==> config.mk <==
export PLATFORM = asap7
export DESIGN_NAME = spi_param_regs
export DESIGN_NICKNAME = d
export VERILOG_FILES = /design/src/rtl/spi_param_regs.sv
export SDC_FILE = /design/constraint.sdc
export NUM_CORES = 1
export LEC_CHECK = 0
export BUFFER_PORTS_ARGS = -buffer_cell BUFx2_ASAP7_75t_R
export CAP_MARGIN = 25
export CORE_ASPECT_RATIO = 0.7
export CORE_MARGIN = 2.5
export CORE_UTILIZATION = 44
export CORNER = BC
export DETAILED_ROUTE_END_ITERATION = 8
export PLACE_DENSITY = 0.68
export SYNTH_ARGS = -nofsm -noshare
export SYNTH_HDL_FRONTEND = slang
export SYNTH_SLANG_ARGS = --single-unit
==> constraint.sdc <==
# times in ps, capacitances in fF
create_clock -name clk -period 190 [get_ports clk]
set_input_delay 47.5 -clock clk [delete_from_list [all_inputs] [get_ports clk]]
set_output_delay 47.5 -clock clk [all_outputs]
set_load 1 [all_outputs]
==> src/rtl/spi_param_regs.sv <==
// rtl/spi_param_regs.sv - SPI mode-0 slave deframer and atomic parameter register bank
module spi_param_regs #(
  parameter logic [7:0] HEADER      = 8'hA5,
  parameter int         SYNC_STAGES = 2,
  parameter int         FRAME_BITS  = 56
) (
  input  logic        clk,
  input  logic        rst_n,
  input  logic        spi_sck,
  input  logic        spi_cs_n,
  input  logic        spi_mosi,
  output logic        spi_miso,
  output logic [7:0]  pic_dat,
  output logic [23:0] fre_dat,
  output logic [15:0] amp_dat,
  output logic        SPI_OK,
  output logic        frame_done,
  output logic        frame_err
);

  localparam int               CNT_W    = $clog2(FRAME_BITS + 2);
  localparam logic [CNT_W-1:0] CNT_FULL = CNT_W'(FRAME_BITS);
  localparam logic [CNT_W-1:0] CNT_SAT  = CNT_W'(FRAME_BITS + 1);

  typedef enum logic [1:0] {IDLE, SHIFT, CHECK} state_t;

  logic [SYNC_STAGES-1:0] sck_sync_q, sck_sync_d;
  logic [SYNC_STAGES-1:0] cs_sync_q, cs_sync_d;
  logic [SYNC_STAGES-1:0] mosi_sync_q, mosi_sync_d;
  logic                   sck_dly_q, sck_dly_d;
  logic                   cs_dly_q, cs_dly_d;

  state_t                 state_q, state_d;
  logic [CNT_W-1:0]       bit_cnt_q, bit_cnt_d;
  logic [FRAME_BITS-1:0]  shreg_q, shreg_d;
  logic [7:0]             status_q, status_d;
  logic                   miso_q, miso_d;
  logic [7:0]             pic_q, pic_d;
  logic [23:0]            fre_q, fre_d;
  logic [15:0]            amp_q, amp_d;
  logic                   ok_q, ok_d;
  logic                   done_q, done_d;
  logic                   err_q, err_d;
  logic                   last_err_q, last_err_d;
  logic [5:0]             frame_cnt_q, frame_cnt_d;

  logic sck_s, cs_n_s, mosi_s;
  logic sck_rise, sck_fall, cs_fall, cs_rise;
  logic frame_valid;

  assign sck_s  = sck_sync_q[SYNC_STAGES-1];
  assign cs_n_s = cs_sync_q[SYNC_STAGES-1];
  assign mosi_s = mosi_sync_q[SYNC_STAGES-1];

  assign sck_rise = sck_s & ~sck_dly_q;
  assign sck_fall = ~sck_s & sck_dly_q;
  assign cs_fall  = ~cs_n_s & cs_dly_q;
  assign cs_rise  = cs_n_s & ~cs_dly_q;

  assign frame_valid = (bit_cnt_q == CNT_FULL) &&
                       (shreg_q[FRAME_BITS-1 -: 8] == HEADER);

  // Synchroniser chains plus one extra flop per line for edge detection
  always_comb begin
    sck_sync_d  = {sck_sync_q[SYNC_STAGES-2:0], spi_sck};
    cs_sync_d   = {cs_sync_q[SYNC_STAGES-2:0], spi_cs_n};
    mosi_sync_d = {mosi_sync_q[SYNC_STAGES-2:0], spi_mosi};
    sck_dly_d   = sck_s;
    cs_dly_d    = cs_n_s;
  end

  // Frame FSM: shift bits while selected, judge the frame for one cycle after deselect
  always_comb begin
    state_d     = state_q;
    bit_cnt_d   = bit_cnt_q;
    shreg_d     = shreg_q;
    status_d    = status_q;
    miso_d      = miso_q;
    pic_d       = pic_q;
    fre_d       = fre_q;
    amp_d       = amp_q;
    ok_d        = ok_q;
    done_d      = 1'b0;
    err_d       = 1'b0;
    last_err_d  = last_err_q;
    frame_cnt_d = frame_cnt_q;
    case (state_q)
      IDLE: begin
        bit_cnt_d = '0;
        miso_d    = 1'b0;
        if (cs_fall) begin
          state_d  = SHIFT;
          // MSB of the status byte goes out immediately; the rest queue behind it
          miso_d   = ok_q;
          status_d = {last_err_q, frame_cnt_q, 1'b0};
        end
      end
      SHIFT: begin
        if (cs_rise) begin
          state_d = CHECK;
          miso_d  = 1'b0;
        end else begin
          if (sck_rise) begin
            shreg_d = {shreg_q[FRAME_BITS-2:0], mosi_s};
            if (bit_cnt_q != CNT_SAT) bit_cnt_d = bit_cnt_q + CNT_W'(1);
          end
          // Zero fill means MISO naturally reads 0 once the status byte is spent
          if (sck_fall) begin
            miso_d   = status_q[7];
            status_d = {status_q[6:0], 1'b0};
          end
        end
      end
      CHECK: begin
        state_d = IDLE;
        if (frame_valid) begin
          pic_d       = shreg_q[47:40];
          fre_d       = shreg_q[39:16];
          amp_d       = shreg_q[15:0];
          ok_d        = 1'b1;
          done_d      = 1'b1;
          last_err_d  = 1'b0;
          frame_cnt_d = frame_cnt_q + 6'd1;
        end else if (bit_cnt_q != '0) begin
          err_d      = 1'b1;
          last_err_d = 1'b1;
        end
      end
      default: state_d = IDLE;
    endcase
  end

  // State registers; chip-select synchroniser resets to the deselected level
  always_ff @(posedge clk or negedge rst_n) begin
    if (!rst_n) begin
      sck_sync_q  <= '0;
      cs_sync_q   <= '1;
      mosi_sync_q <= '0;
      sck_dly_q   <= 1'b0;
      cs_dly_q    <= 1'b1;
      state_q     <= IDLE;
      bit_cnt_q   <= '0;
      shreg_q     <= '0;
      status_q    <= '0;
      miso_q      <= 1'b0;
      pic_q       <= '0;
      fre_q       <= '0;
      amp_q       <= '0;
      ok_q        <= 1'b0;
      done_q      <= 1'b0;
      err_q       <= 1'b0;
      last_err_q  <= 1'b0;
      frame_cnt_q <= '0;
    end else begin
      sck_sync_q  <= sck_sync_d;
      cs_sync_q   <= cs_sync_d;
      mosi_sync_q <= mosi_sync_d;
      sck_dly_q   <= sck_dly_d;
      cs_dly_q    <= cs_dly_d;
      state_q     <= state_d;
      bit_cnt_q   <= bit_cnt_d;
      shreg_q     <= shreg_d;
      status_q    <= status_d;
      miso_q      <= miso_d;
      pic_q       <= pic_d;
      fre_q       <= fre_d;
      amp_q       <= amp_d;
      ok_q        <= ok_d;
      done_q      <= done_d;
      err_q       <= err_d;
      last_err_q  <= last_err_d;
      frame_cnt_q <= frame_cnt_d;
    end
  end

  assign spi_miso   = miso_q;
  assign pic_dat    = pic_q;
  assign fre_dat    = fre_q;
  assign amp_dat    = amp_q;
  assign SPI_OK     = ok_q;
  assign frame_done = done_q;
  assign frame_err  = err_q;

endmodule

==> results.py, run 1 <==
metrics = {
    "clock_network": {
        "clock-root-buffer": "BUFx4",
        "cts_buffers": 17,
        "clock_path_buffers": 2,
        "htree_num_levels": 4,
        "tritoncts": "done",
        "cts_num_sinks": 138,
        "clk_pin_slew_ps": 11,
        "clkLatencyLatePin_ps": 62,
    },
    "detailed_routing": {
        "drc": 0,
        "drt-total-wl_um": 1727,
        "vias": 5842,
        "initialDrtViolationCount": 161,
        "antenna_left": 0,
        "vias_per_cell": 6.343,
        "avgRoutedWirePerCell_um": 1.875,
        "drt_pre_antenna_iters": 3,
    },
    "logic_synthesis": {
        "netlist.area_leader.share_pct": 57.99,
        "ys_top_cells_by_area": "DFFASRHQNx1 58%, AOI21x1 14%, AND2x2 9.9%, INVx1 3.8%, AND3x1 1.7%",
        "synth_area_per_cell_um2": 0.1614,
        "synthTopCellsByCount": "138 x DFFASRHQNx1, 105 x AOI21x1, 102 x AND2x2",
        "ys_seq_area_share_pct": 57.99,
        "ys_ff_latch": 138,
        "synthMostInstantiatedCell": "DFFASRHQNx1",
        "synthFlopType": "DFFASRHQNx1",
        "syn_area_um2": 90.21,
        "syn_inst": 559,
        "ys_warn_count": 1,
        "ys_async_sr_fraction_pct": 100.0,
        "synth_area_leader_cell": "DFFASRHQNx1",
        "ys_types": 32,
    },
    "floorplanning": {
        "dieArea_um2": 375.5,
        "die_w_um": 22.11,
        "initial_core_util_pct": 45.53,
        "die_h_um": 16.98,
        "num_io_pins": 57,
        "row_count": 43,
        "core_area_um2": 198.1,
    },
    "pwr": {
        "power.share.clock_pct": 36.1,
        "cellLeakagePower_nw": 64.02,
        "comb_power_share_pct": 16.1,
        "sw_frac_of_total_pct": 32.03,
        "p_seq_share_pct": 47.8,
        "intPower_mw": 2.097,
        "switchingPower_mw": 0.9880,
        "ir_drop_mv": 8.714,
        "power_density_mw_per_mm2": 26640,
    },
    "sta": {
        "finalCritPeriodShare_pct": 106.3,
        "fin_crit_ps": 202.1,
        "tightest_slew_ps": 98.19,
        "skew_ps": 4.013,
        "fmax_ghz": 4.949,
        "setup_viol": 54,
        "whs_ps": 7.730,
        "setup_ws_ps": -12.05,
        "relSlewSlack_pct": 69.32,
        "hold_viol_final": 0,
        "slew_violations": 0,
        "rsz0062_at_grt": "yes",
    },
    "place": {
        "dp.cells": 864,
        "dp_hpwl_um": 1215,
        "port_buffers": 56,
        "gp_congestion": 0.5272,
    },
    "setup_path": {
        "critPathRequiredTime_ps": 237,
        "cp_slowest_stage_delay_ps": 43,
        "cp-end-kind": "flip-flop",
        "crit_slowest_cell": "DFFASRHQNx1",
        "cpLargestDelayFamily": "simple AND/OR/NAND/NOR gates",
        "worstReg2RegStart": "bit_cnt_q[4]",
        "arrival_ps": 249,
        "crit_fanout": 5,
        "crit_type": "flip-flop to flip-flop",
        "r2r_end": "frame_cnt_q[5]",
        "cp_cell_sequence": "OR2x2, OR3x2, OR4x2, OR3x1, XOR2x2",
        "setup.worst_path.start_class": "flip-flop",
        "r2r_cells": 5,
        "crit_buf_inv": 0,
        "r2r_slack_ps": -12,
    },
    "finish": {
        "syn_to_final_growth_pct": 28.35,
        "num-fill-cells": 1018,
        "drive_above_1_share_pct": 36.17,
        "seqCellArea_um2": 52.31,
        "multi_input_area_um2": 33.43,
        "stdcell_count": 921,
        "num_antenna_cells": 0,
        "num-nets-final": 827,
    },
    "global_route": {
        "use_m2_pct": 13.74,
        "grt.m4_usage_pct": 2.367,
        "grt_pass1_wl_um": 2806,
        "use_m3_pct": 10.95,
        "grt_usage_pct": 5.751,
        "grt.busiest_layer": "M2",
        "grt_max_degree": 58,
        "overflow": 0,
        "grt_pass1_vias": 5486,
    },
    "status": {
        "violations": "setup timing",
        "status": "complete, but fails checks",
    },
    "flow_run": {
        "cap_violations": 0,
    },
    "hold_path": {
        "hold_start": "spi_cs_n",
        "whs_path_depth": 3,
        "hp-class": "input pin to flip-flop",
        "min_to": "cs_sync_q[0]",
    },
}
worst reg2reg max path: cells and delay by family (launching register included):
kind	cells	stage delay [ps]
flops	1	43
simple gates	4	120
xor+xnor	1	25
timing repair:
action                                  4_1_cts  5_1_grt
endpoints found under the setup margin       58      100
gates cloned                                  4        1
hold buffers                                  8        0
gates resized for setup                      16       22
setup buffers                                 3        9
endpoints found under the hold margin        14        0
pin swaps                                     7        9
per-layer routing:
layer / share of wire, % / vias to the layer above / routed length (um)
M1: - / 2177 / -
M2: 40 / 3300 / 691
M3: 49 / 306 / 839
M4: 9.3 / 59 / 160
M5: 2.1 / 0 / 36
M6: 0 / 0 / 0
M7: 0 / - / 0
sequential cells by signal (all words and copies together) (netlist names):
register     flops
spi_miso         1
bit_cnt_q        6
status_q         7
state_q          2
cs_sync_q        2
pic_dat          8
frame_err        1
shreg_q         56
frame_done       1
last_err_q       1
fre_dat         24
mosi_sync_q      2
sck_sync_q       2
cs_dly_q         1
sck_dly_q        1
amp_dat         16
frame_cnt_q      6
SPI_OK           1
cells by family after synthesis:
| logic type | count (synthesis) | synth area share [%] |
|---|---|---|
| AO/OA/AOI/OAI | 140 | 17.65 |
| XOR/XNOR | 2 | 0.3556 |
| adder cells (fa/ha/maj) | 1 | 0.1455 |
| buffers and inverters | 109 | 6.999 |
| flip-flops | 138 | 57.99 |
| other | 1 | 0.04849 |
| AND/OR/NAND/NOR | 168 | 16.81 |
worst max path at each step:
stage                      start              to  cells past startpoint
floorplan           bit_cnt_q[3]  frame_cnt_q[5]                      6
global placement    bit_cnt_q[3]      amp_dat[8]                      6
finish              bit_cnt_q[4]  frame_cnt_q[5]                      5
CTS                  shreg_q[51]  frame_cnt_q[5]                      5
global route        bit_cnt_q[4]  frame_cnt_q[5]                      5
detailed placement  bit_cnt_q[3]      amp_dat[1]                      6
through the flow:
stage / setup TNS [ps] / util, % / worst slack [ps] / power (mW) / area [um^2]
4_1_cts: -142.5 / 57.54 / -7.767 / 3.091 / 114.0
5_1_grt: -562.7 / 58.44 / -14.82 / 3.181 / 115.8
3_5_place_dp: -413.2 / 53.86 / -11.00 / 1.972 / 106.7
3_3_place_gp: -329.2 / 53.86 / -9.028 / 1.956 / 106.7
6_report: -336.0 / 58.44 / -12.05 / 3.085 / 115.8
2_1_floorplan: -596.3 / - / -18.99 / 1.815 / 96.97
power groups by stage:
stage          Combinational, mW  Sequential, mW  Clock [mW]
5_1_grt                    0.524            1.49        1.16
4_1_cts                    0.488            1.48        1.13
6_report                   0.497            1.47        1.11
3_3_place_gp               0.466            1.49           0
3_5_place_dp               0.475            1.50           0
2_1_floorplan              0.350            1.47           0
cells in the final DEF, fill, tap and decap left out, drive strengths merged, types with 2 or more instances in the layout:
master     netlist  routed
BUF             30     157
DFFASRHQN      138     138
TIEHI            1     138
AOI21          105     105
AND2           102     102
INV             79      89
AND3            18      18
NAND2           15      15
OA21            12      12
AO21            12      12
OR4              8       9
OR3              7       7
NOR2             6       6
AND4             4       4
OAI21            4       4
OR2              3       3
OR5              2       2
OA211            2       2
NOR3             2       2
area by class of cell:
| class | count | area share, % |
|---|---|---|
| sequential | 138 | 45.18 |
| multi-input combinational | 312 | 28.88 |
| timing repair buffer | 136 | 10.96 |
| tie | 138 | 5.213 |
| clock buffer | 21 | 3.526 |
| inverter | 79 | 3.022 |
| tap | 86 | 2.166 |
| clock inverter | 11 | 1.058 |
No activity file was read; power rests on OpenSTA's default activity.
==> run 2, diff against run 1 <==
--- a/config.mk
+++ b/config.mk
@@ -5,6 +5,7 @@
 export SDC_FILE = /design/constraint.sdc
 export NUM_CORES = 1
 export LEC_CHECK = 0
+export ABC_AREA = 1
 export BUFFER_PORTS_ARGS = -buffer_cell BUFx2_ASAP7_75t_R
 export CAP_MARGIN = 25
 export CORE_ASPECT_RATIO = 0.7
@@ -16,3 +17,4 @@
 export SYNTH_ARGS = -nofsm -noshare
 export SYNTH_HDL_FRONTEND = slang
 export SYNTH_SLANG_ARGS = --single-unit
+export TNS_END_PERCENT = 100
==> results.py, run 2 <==
metrics = {
    "logic_synthesis": {
        "syn_area_um2": 99.10,
        "synth_area_per_cell_um2": 0.1434,
        "ys_types": 28,
        "ys_seq_area_share_pct": 52.79,
        "synthFlopType": "DFFASRHQNx1",
        "synthTopCellsByCount": "174 x NAND2x1, 138 x DFFASRHQNx1, 133 x INVx1",
        "syn_inst": 691,
        "synthMostInstantiatedCell": "NAND2x1",
        "synth_area_leader_cell": "DFFASRHQNx1",
        "ys_warn_count": 1,
        "netlist.area_leader.share_pct": 52.79,
        "ys_top_cells_by_area": "DFFASRHQNx1 53%, NAND2x1 15%, NOR2x1 7.2%, INVx1 5.9%, AO21x1 5.6%",
        "ys_async_sr_fraction_pct": 100.0,
        "ys_ff_latch": 138,
    },
    "clock_network": {
        "clock-root-buffer": "BUFx4",
        "clock_path_buffers": 2,
        "cts_num_sinks": 138,
        "htree_num_levels": 4,
        "clkLatencyLatePin_ps": 62,
        "cts_buffers": 17,
        "clk_pin_slew_ps": 12,
        "tritoncts": "done",
    },
    "floorplanning": {
        "row_count": 45,
        "initial_core_util_pct": 45.63,
        "die_w_um": 22.94,
        "num_io_pins": 57,
        "core_area_um2": 217.2,
        "dieArea_um2": 402.7,
        "die_h_um": 17.56,
    },
    "global_route": {
        "use_m2_pct": 12.14,
        "overflow": 0,
        "grt_pass1_wl_um": 2682,
        "grt_usage_pct": 5.151,
        "grt_pass1_vias": 5405,
        "grt.busiest_layer": "M2",
        "grt_max_degree": 41,
        "use_m3_pct": 9.253,
        "grt.m4_usage_pct": 2.703,
    },
    "finish": {
        "stdcell_count": 1032,
        "drive_above_1_share_pct": 19.11,
        "num-nets-final": 935,
        "fin_area_um2": 118.9,
        "largest_reg_flops": 56,
        "utilization_pct": 54.77,
        "num_antenna_cells": 0,
        "syn_to_final_growth_pct": 20.02,
        "layout_commonest_cell": "NAND2x1",
        "num-fill-cells": 1142,
        "regMostFlops": "shreg_q",
        "final_cell_mix": "172 x NAND2x1, 138 x DFFASRHQNx1, 138 x TIEHIx1",
    },
    "sta": {
        "tightest_slew_ps": 75.41,
        "setup_viol": 0,
        "fin_crit_ps": 189.8,
        "relSlewSlack_pct": 76.44,
        "fmax_ghz": 5.269,
        "finalCritPeriodShare_pct": 99.90,
        "skew_ps": 3.701,
        "hold_viol_final": 0,
        "slew_violations": 0,
        "rsz0062_at_grt": "yes",
    },
    "detailed_routing": {
        "vias": 5938,
        "drt_pre_antenna_iters": 3,
        "drc": 0,
        "antenna_left": 0,
        "avgRoutedWirePerCell_um": 1.609,
        "initialDrtViolationCount": 82,
        "vias_per_cell": 5.754,
        "drt-total-wl_um": 1661,
    },
    "setup_path": {
        "worstReg2RegStart": "shreg_q[52]",
        "cp_cell_sequence": "NAND2x1, INVx2, NAND2x2, NOR2x2, NAND3x2, BUFx3, BUFx12f, NAND2x1, NAND2x1",
        "crit_fanout": 8,
        "crit_type": "flip-flop to flip-flop",
        "r2r_cells": 9,
        "arrival_ps": 237,
        "setup.worst_path.start_class": "flip-flop",
        "r2r_end": "amp_dat[3]",
        "cp_slowest_stage_delay_ps": 44,
        "crit_top_cell": "NAND2x1",
        "crit_slowest_cell": "DFFASRHQNx1",
        "r2r_slack_ps": 0.2,
        "critPathRequiredTime_ps": 237,
        "cp-end-kind": "flip-flop",
    },
    "pwr": {
        "cellLeakagePower_nw": 58.53,
        "power_density_mw_per_mm2": 19390,
        "ir_drop_mv": 8.106,
        "power_mw": 2.307,
    },
    "place": {
        "gp_congestion": 0.5197,
        "port_buffers": 56,
        "dp.cells": 982,
        "placed_area_um2": 111.9,
        "dp_hpwl_um": 1191,
    },
    "status": {
        "status": "completed",
    },
    "flow_run": {
        "cap_violations": 0,
    },
    "hold_path": {
        "hp-class": "input pin to asynchronous set/reset pin",
    },
}
## run 2: changes by cell type after synthesis, moves of 51 or more
cell	before	now
AO21x1	12	63
NAND2x1	15	174
AOI21x1	105	8
INVx1	78	133
AND2x2	102	5
NOR2x1	6	81
## run 2: final cells by class
| cell class | instances | area [um^2] | share of cell area, % |
|---|---|---|---|
| multi-input combinational | 388 | 37.21 | 31.28 |
| sequential | 138 | 52.31 | 43.98 |
| inverter | 138 | 6.167 | 5.185 |
| clock buffer | 19 | 3.835 | 3.224 |
| tie | 138 | 6.036 | 5.075 |
| tap | 90 | 2.624 | 2.206 |
| clock inverter | 12 | 1.079 | 0.9071 |
| timing repair buffer | 109 | 9.681 | 8.139 |
## run 2: metrics by stage
step                      TNS [ps]  setup slack (ps)  hold slack (ps)
final                            0            0.1986            2.581
after floorplan                  0             1.844            21.71
after global placement           0             2.175            31.13
after detailed placement         0            0.9381            31.68
after global routing        -84.39            -9.126            1.042
after CTS                        0            0.3028            2.084
## run 2: where the power goes
group	total [mW]	internal [mW]	switching, mW
logic	0.397	0.155	0.242
clock network	1.09	0.606	0.480
registers	0.824	0.774	0.0498
total	2.31	1.53	0.772
## run 2: worst max path at each step
stage                             from  cells past startpoint           to  slack [ps]
final                      shreg_q[52]                      9   amp_dat[3]         0.2
after global routing       shreg_q[54]                      9   amp_dat[3]          -9
after CTS                 cs_sync_q[1]                      6  shreg_q[49]         0.3
after detailed placement   shreg_q[52]                      8  amp_dat[14]         0.9
after global placement     shreg_q[50]                      7  amp_dat[10]           2
after floorplan             state_q[1]                      7  status_q[5]           2
## run 2: cells by family (layout without fill, tap and decap cells)
| logic type | count (synthesis) | in the layout | share of synthesized area (%) |
|---|---|---|---|
| buf+inv | 164 | 278 | 9.798 |
| other cells | 1 | 138 | 0.04414 |
| simple gates | 283 | 283 | 26.61 |
| xor+xnor | 7 | 7 | 1.133 |
| compound gates | 98 | 98 | 9.622 |
| flops | 138 | 138 | 52.79 |
## run 2: timing repair
item | 4_1_cts | 5_1_grt
resized for setup | 1 | 10
endpoints found under the setup margin | 8 | 75
endpoints found under the hold margin | 20 | 0
setup buffers | 1 | 9
gates cloned | 0 | 2
pin swaps | 0 | 12
hold buffers | 7 | 0
## run 2: routing by layer
| metal | vias to the layer above | routed length (um) |
|---|---|---|
| M6 | 0 | 0 |
| M4 | 47 | 174 |
| M7 | - | 0 |
| M1 | 2371 | - |
| M2 | 3240 | 708 |
| M5 | 0 | 37 |
| M3 | 280 | 740 |
## run 2: critical path: cells and delay by family (launching register included)
kind	cells	cell delay [ps]
buffers and inverters	3	45
flip-flops	1	44
AND/OR/NAND/NOR	6	82
==> run 3, diff against run 2 <==
--- a/config.mk
+++ b/config.mk
@@ -12,7 +12,9 @@
 export CORE_MARGIN = 2.5
 export CORE_UTILIZATION = 44
 export CORNER = BC
+export CTS_BUF_LIST = BUFx16f_ASAP7_75t_R
 export DETAILED_ROUTE_END_ITERATION = 8
+export HOLD_SLACK_MARGIN = 5.0
 export PLACE_DENSITY = 0.68
 export SYNTH_ARGS = -nofsm -noshare
 export SYNTH_HDL_FRONTEND = slang
==> results.py, run 3 (synthesis gave the netlist of run 2 again) <==
metrics = {
    "finish": {
        "fin_area_um2": 121.4,
        "num_antenna_cells": 0,
        "regMostFlops": "shreg_q",
        "final_cell_mix": "165 x NAND2x1, 138 x DFFASRHQNx1, 138 x TIEHIx1",
        "layout_commonest_cell": "NAND2x1",
        "drive_above_1_share_pct": 19.68,
        "largest_reg_flops": 56,
        "num-nets-final": 933,
        "stdcell_count": 1030,
        "syn_to_final_growth_pct": 22.48,
    },
    "detailed_routing": {
        "drc": 0,
        "antenna_left": 0,
        "drt-total-wl_um": 1687,
        "initialDrtViolationCount": 118,
        "avgRoutedWirePerCell_um": 1.638,
        "wl_m3_um": 758,
        "drt_pre_antenna_iters": 3,
        "wl_m2_um": 715,
        "vias_per_cell": 5.772,
        "vias": 5945,
        "m4_length_um": 173,
    },
    "status": {
        "violations": "setup timing",
        "status": "complete, but fails checks",
    },
    "floorplanning": {
        "row_count": 45,
        "core_area_um2": 217.2,
        "num_io_pins": 57,
        "initial_core_util_pct": 45.63,
        "die_w_um": 22.94,
        "die_h_um": 17.56,
        "dieArea_um2": 402.7,
    },
    "clock_network": {
        "clkLatencyLatePin_ps": 46,
        "htree_num_levels": 4,
        "cts_buffers": 17,
        "cts_num_sinks": 138,
        "tritoncts": "done",
        "clock-root-buffer": "BUFx16f",
        "clock_path_buffers": 2,
        "clk_pin_slew_ps": 10,
    },
    "sta": {
        "rsz0062_at_grt": "yes",
        "hold_viol_final": 0,
        "tightest_slew_ps": 72.76,
        "skew_ps": 4.356,
        "setup_viol": 1,
        "fmax_ghz": 5.259,
        "setup_ws_ps": -0.1347,
        "finalCritPeriodShare_pct": 100.1,
        "fin_crit_ps": 190.1,
        "relSlewSlack_pct": 77.26,
        "slew_violations": 0,
    },
    "place": {
        "dp_hpwl_um": 1191,
        "port_buffers": 56,
        "gp_congestion": 0.5197,
        "dp.cells": 982,
        "detailedPlace.worstSlack_ps": 0.9381,
        "placed_area_um2": 111.9,
    },
    "pwr": {
        "comb_power_share_pct": 15.1,
        "switchingPower_mw": 0.8369,
        "sw_frac_of_total_pct": 31.91,
        "power_density_mw_per_mm2": 21610,
        "intPower_mw": 1.786,
        "p_seq_share_pct": 31.5,
        "cellLeakagePower_nw": 62.37,
        "power_mw": 2.623,
        "ir_drop_mv": 12.25,
        "power.share.clock_pct": 53.4,
    },
    "global_route": {
        "use_m3_pct": 9.372,
        "grt.busiest_layer": "M2",
        "use_m2_pct": 12.10,
        "grt_pass1_wl_um": 2701,
        "overflow": 0,
        "grt_pass1_vias": 5457,
        "grt.m4_usage_pct": 2.799,
        "grt_usage_pct": 5.210,
        "grt_max_degree": 41,
    },
    "setup_path": {
        "crit_fanout": 18,
        "crit_buf_inv": 3,
        "crit_slowest_cell": "DFFASRHQNx1",
        "cp-end-kind": "flip-flop",
        "arrival_ps": 220,
        "crit_top_cell": "NAND2x1",
        "critPathRequiredTime_ps": 220,
        "cp_cell_sequence": "BUFx3, NOR2x1, NAND2x1, INVx1, NAND2x1, NOR3x2, BUFx6f, NAND2x1, NAND2x1",
        "setup.worst_path.start_class": "flip-flop",
        "crit_type": "flip-flop to flip-flop",
        "cpLargestDelayFamily": "simple AND/OR/NAND/NOR gates",
        "cp_slowest_stage_delay_ps": 47,
    },
    "hold_path": {
        "hp-class": "input pin to asynchronous set/reset pin",
    },
    "flow_run": {
        "cap_violations": 0,
    },
}
## run 3: path summary, 6_finish.rpt
kind,depth (start not counted),end,startpoint,slack [ps]
worst min register to register,1,mosi_sync_q[1],mosi_sync_q[0],31
worst max-delay path,9,fre_dat[3],shreg_q[50],-0.1
max in group asynchronous,2,shreg_q[48],rst_n,119
worst max register to register,9,fre_dat[3],shreg_q[50],-0.1
worst min-delay path,1,sck_sync_q[1],rst_n,8
min in group clk,2,mosi_sync_q[0],spi_mosi,11
## run 3: repair_timing
action | in CTS | in global routing
setup buffers | 1 | 12
gates resized for setup | 2 | 19
endpoints found under the setup margin | 4 | 46
cloned | 0 | 2
hold buffers | 3 | 0
pin swaps | 0 | 29
hold endpoints to repair | 3 | 0
## run 3: power groups by stage
stage / clock [mW] / sequential (mW) / combinational [mW]
after floorplan: 0 / 0.843 / 0.295
after global placement: 0 / 0.841 / 0.366
after detailed placement: 0 / 0.841 / 0.368
after CTS: 1.42 / 0.828 / 0.373
after global routing: 1.45 / 0.830 / 0.420
final: 1.40 / 0.827 / 0.395
## run 3: area by class of cell
| type | count | area [um^2] |
|---|---|---|
| inverters | 138 | 6.167 |
| clock buffers | 17 | 5.453 |
| multi-input cells | 388 | 37.62 |
| repair buffers | 107 | 9.973 |
| fillers | 1135 | 95.79 |
| well taps | 90 | 2.624 |
| clock inverters | 14 | 1.196 |
| tie cells | 138 | 6.036 |
| flip-flops and latches | 138 | 52.31 |
## run 3: through the flow
step           utilization [%]  setup TNS, ps  hold slack, ps
2_1_floorplan                -              0           21.71
3_3_place_gp             51.51              0           31.13
3_5_place_dp             51.51              0           31.68
4_1_cts                  54.78              0           5.521
5_1_grt                  55.89         -155.8           7.158
6_report                 55.89        -0.1347           7.539
## run 3: worst register-to-register path: stages (launching register included)
cell	delay, ps
DFFASRHQNx1	47
BUFx3	18
NOR2x1	8
NAND2x1	10
INVx1	9
NAND2x1	11
NOR3x2	17
BUFx6f	24
NAND2x1	19
NAND2x1	11
## run 3: metal layers
metal	part of all wire, %	vias up
M4	10	48
M2	42	3273
M5	2.3	0
M7	0	-
M3	45	256
M1	-	2368
M6	0	0
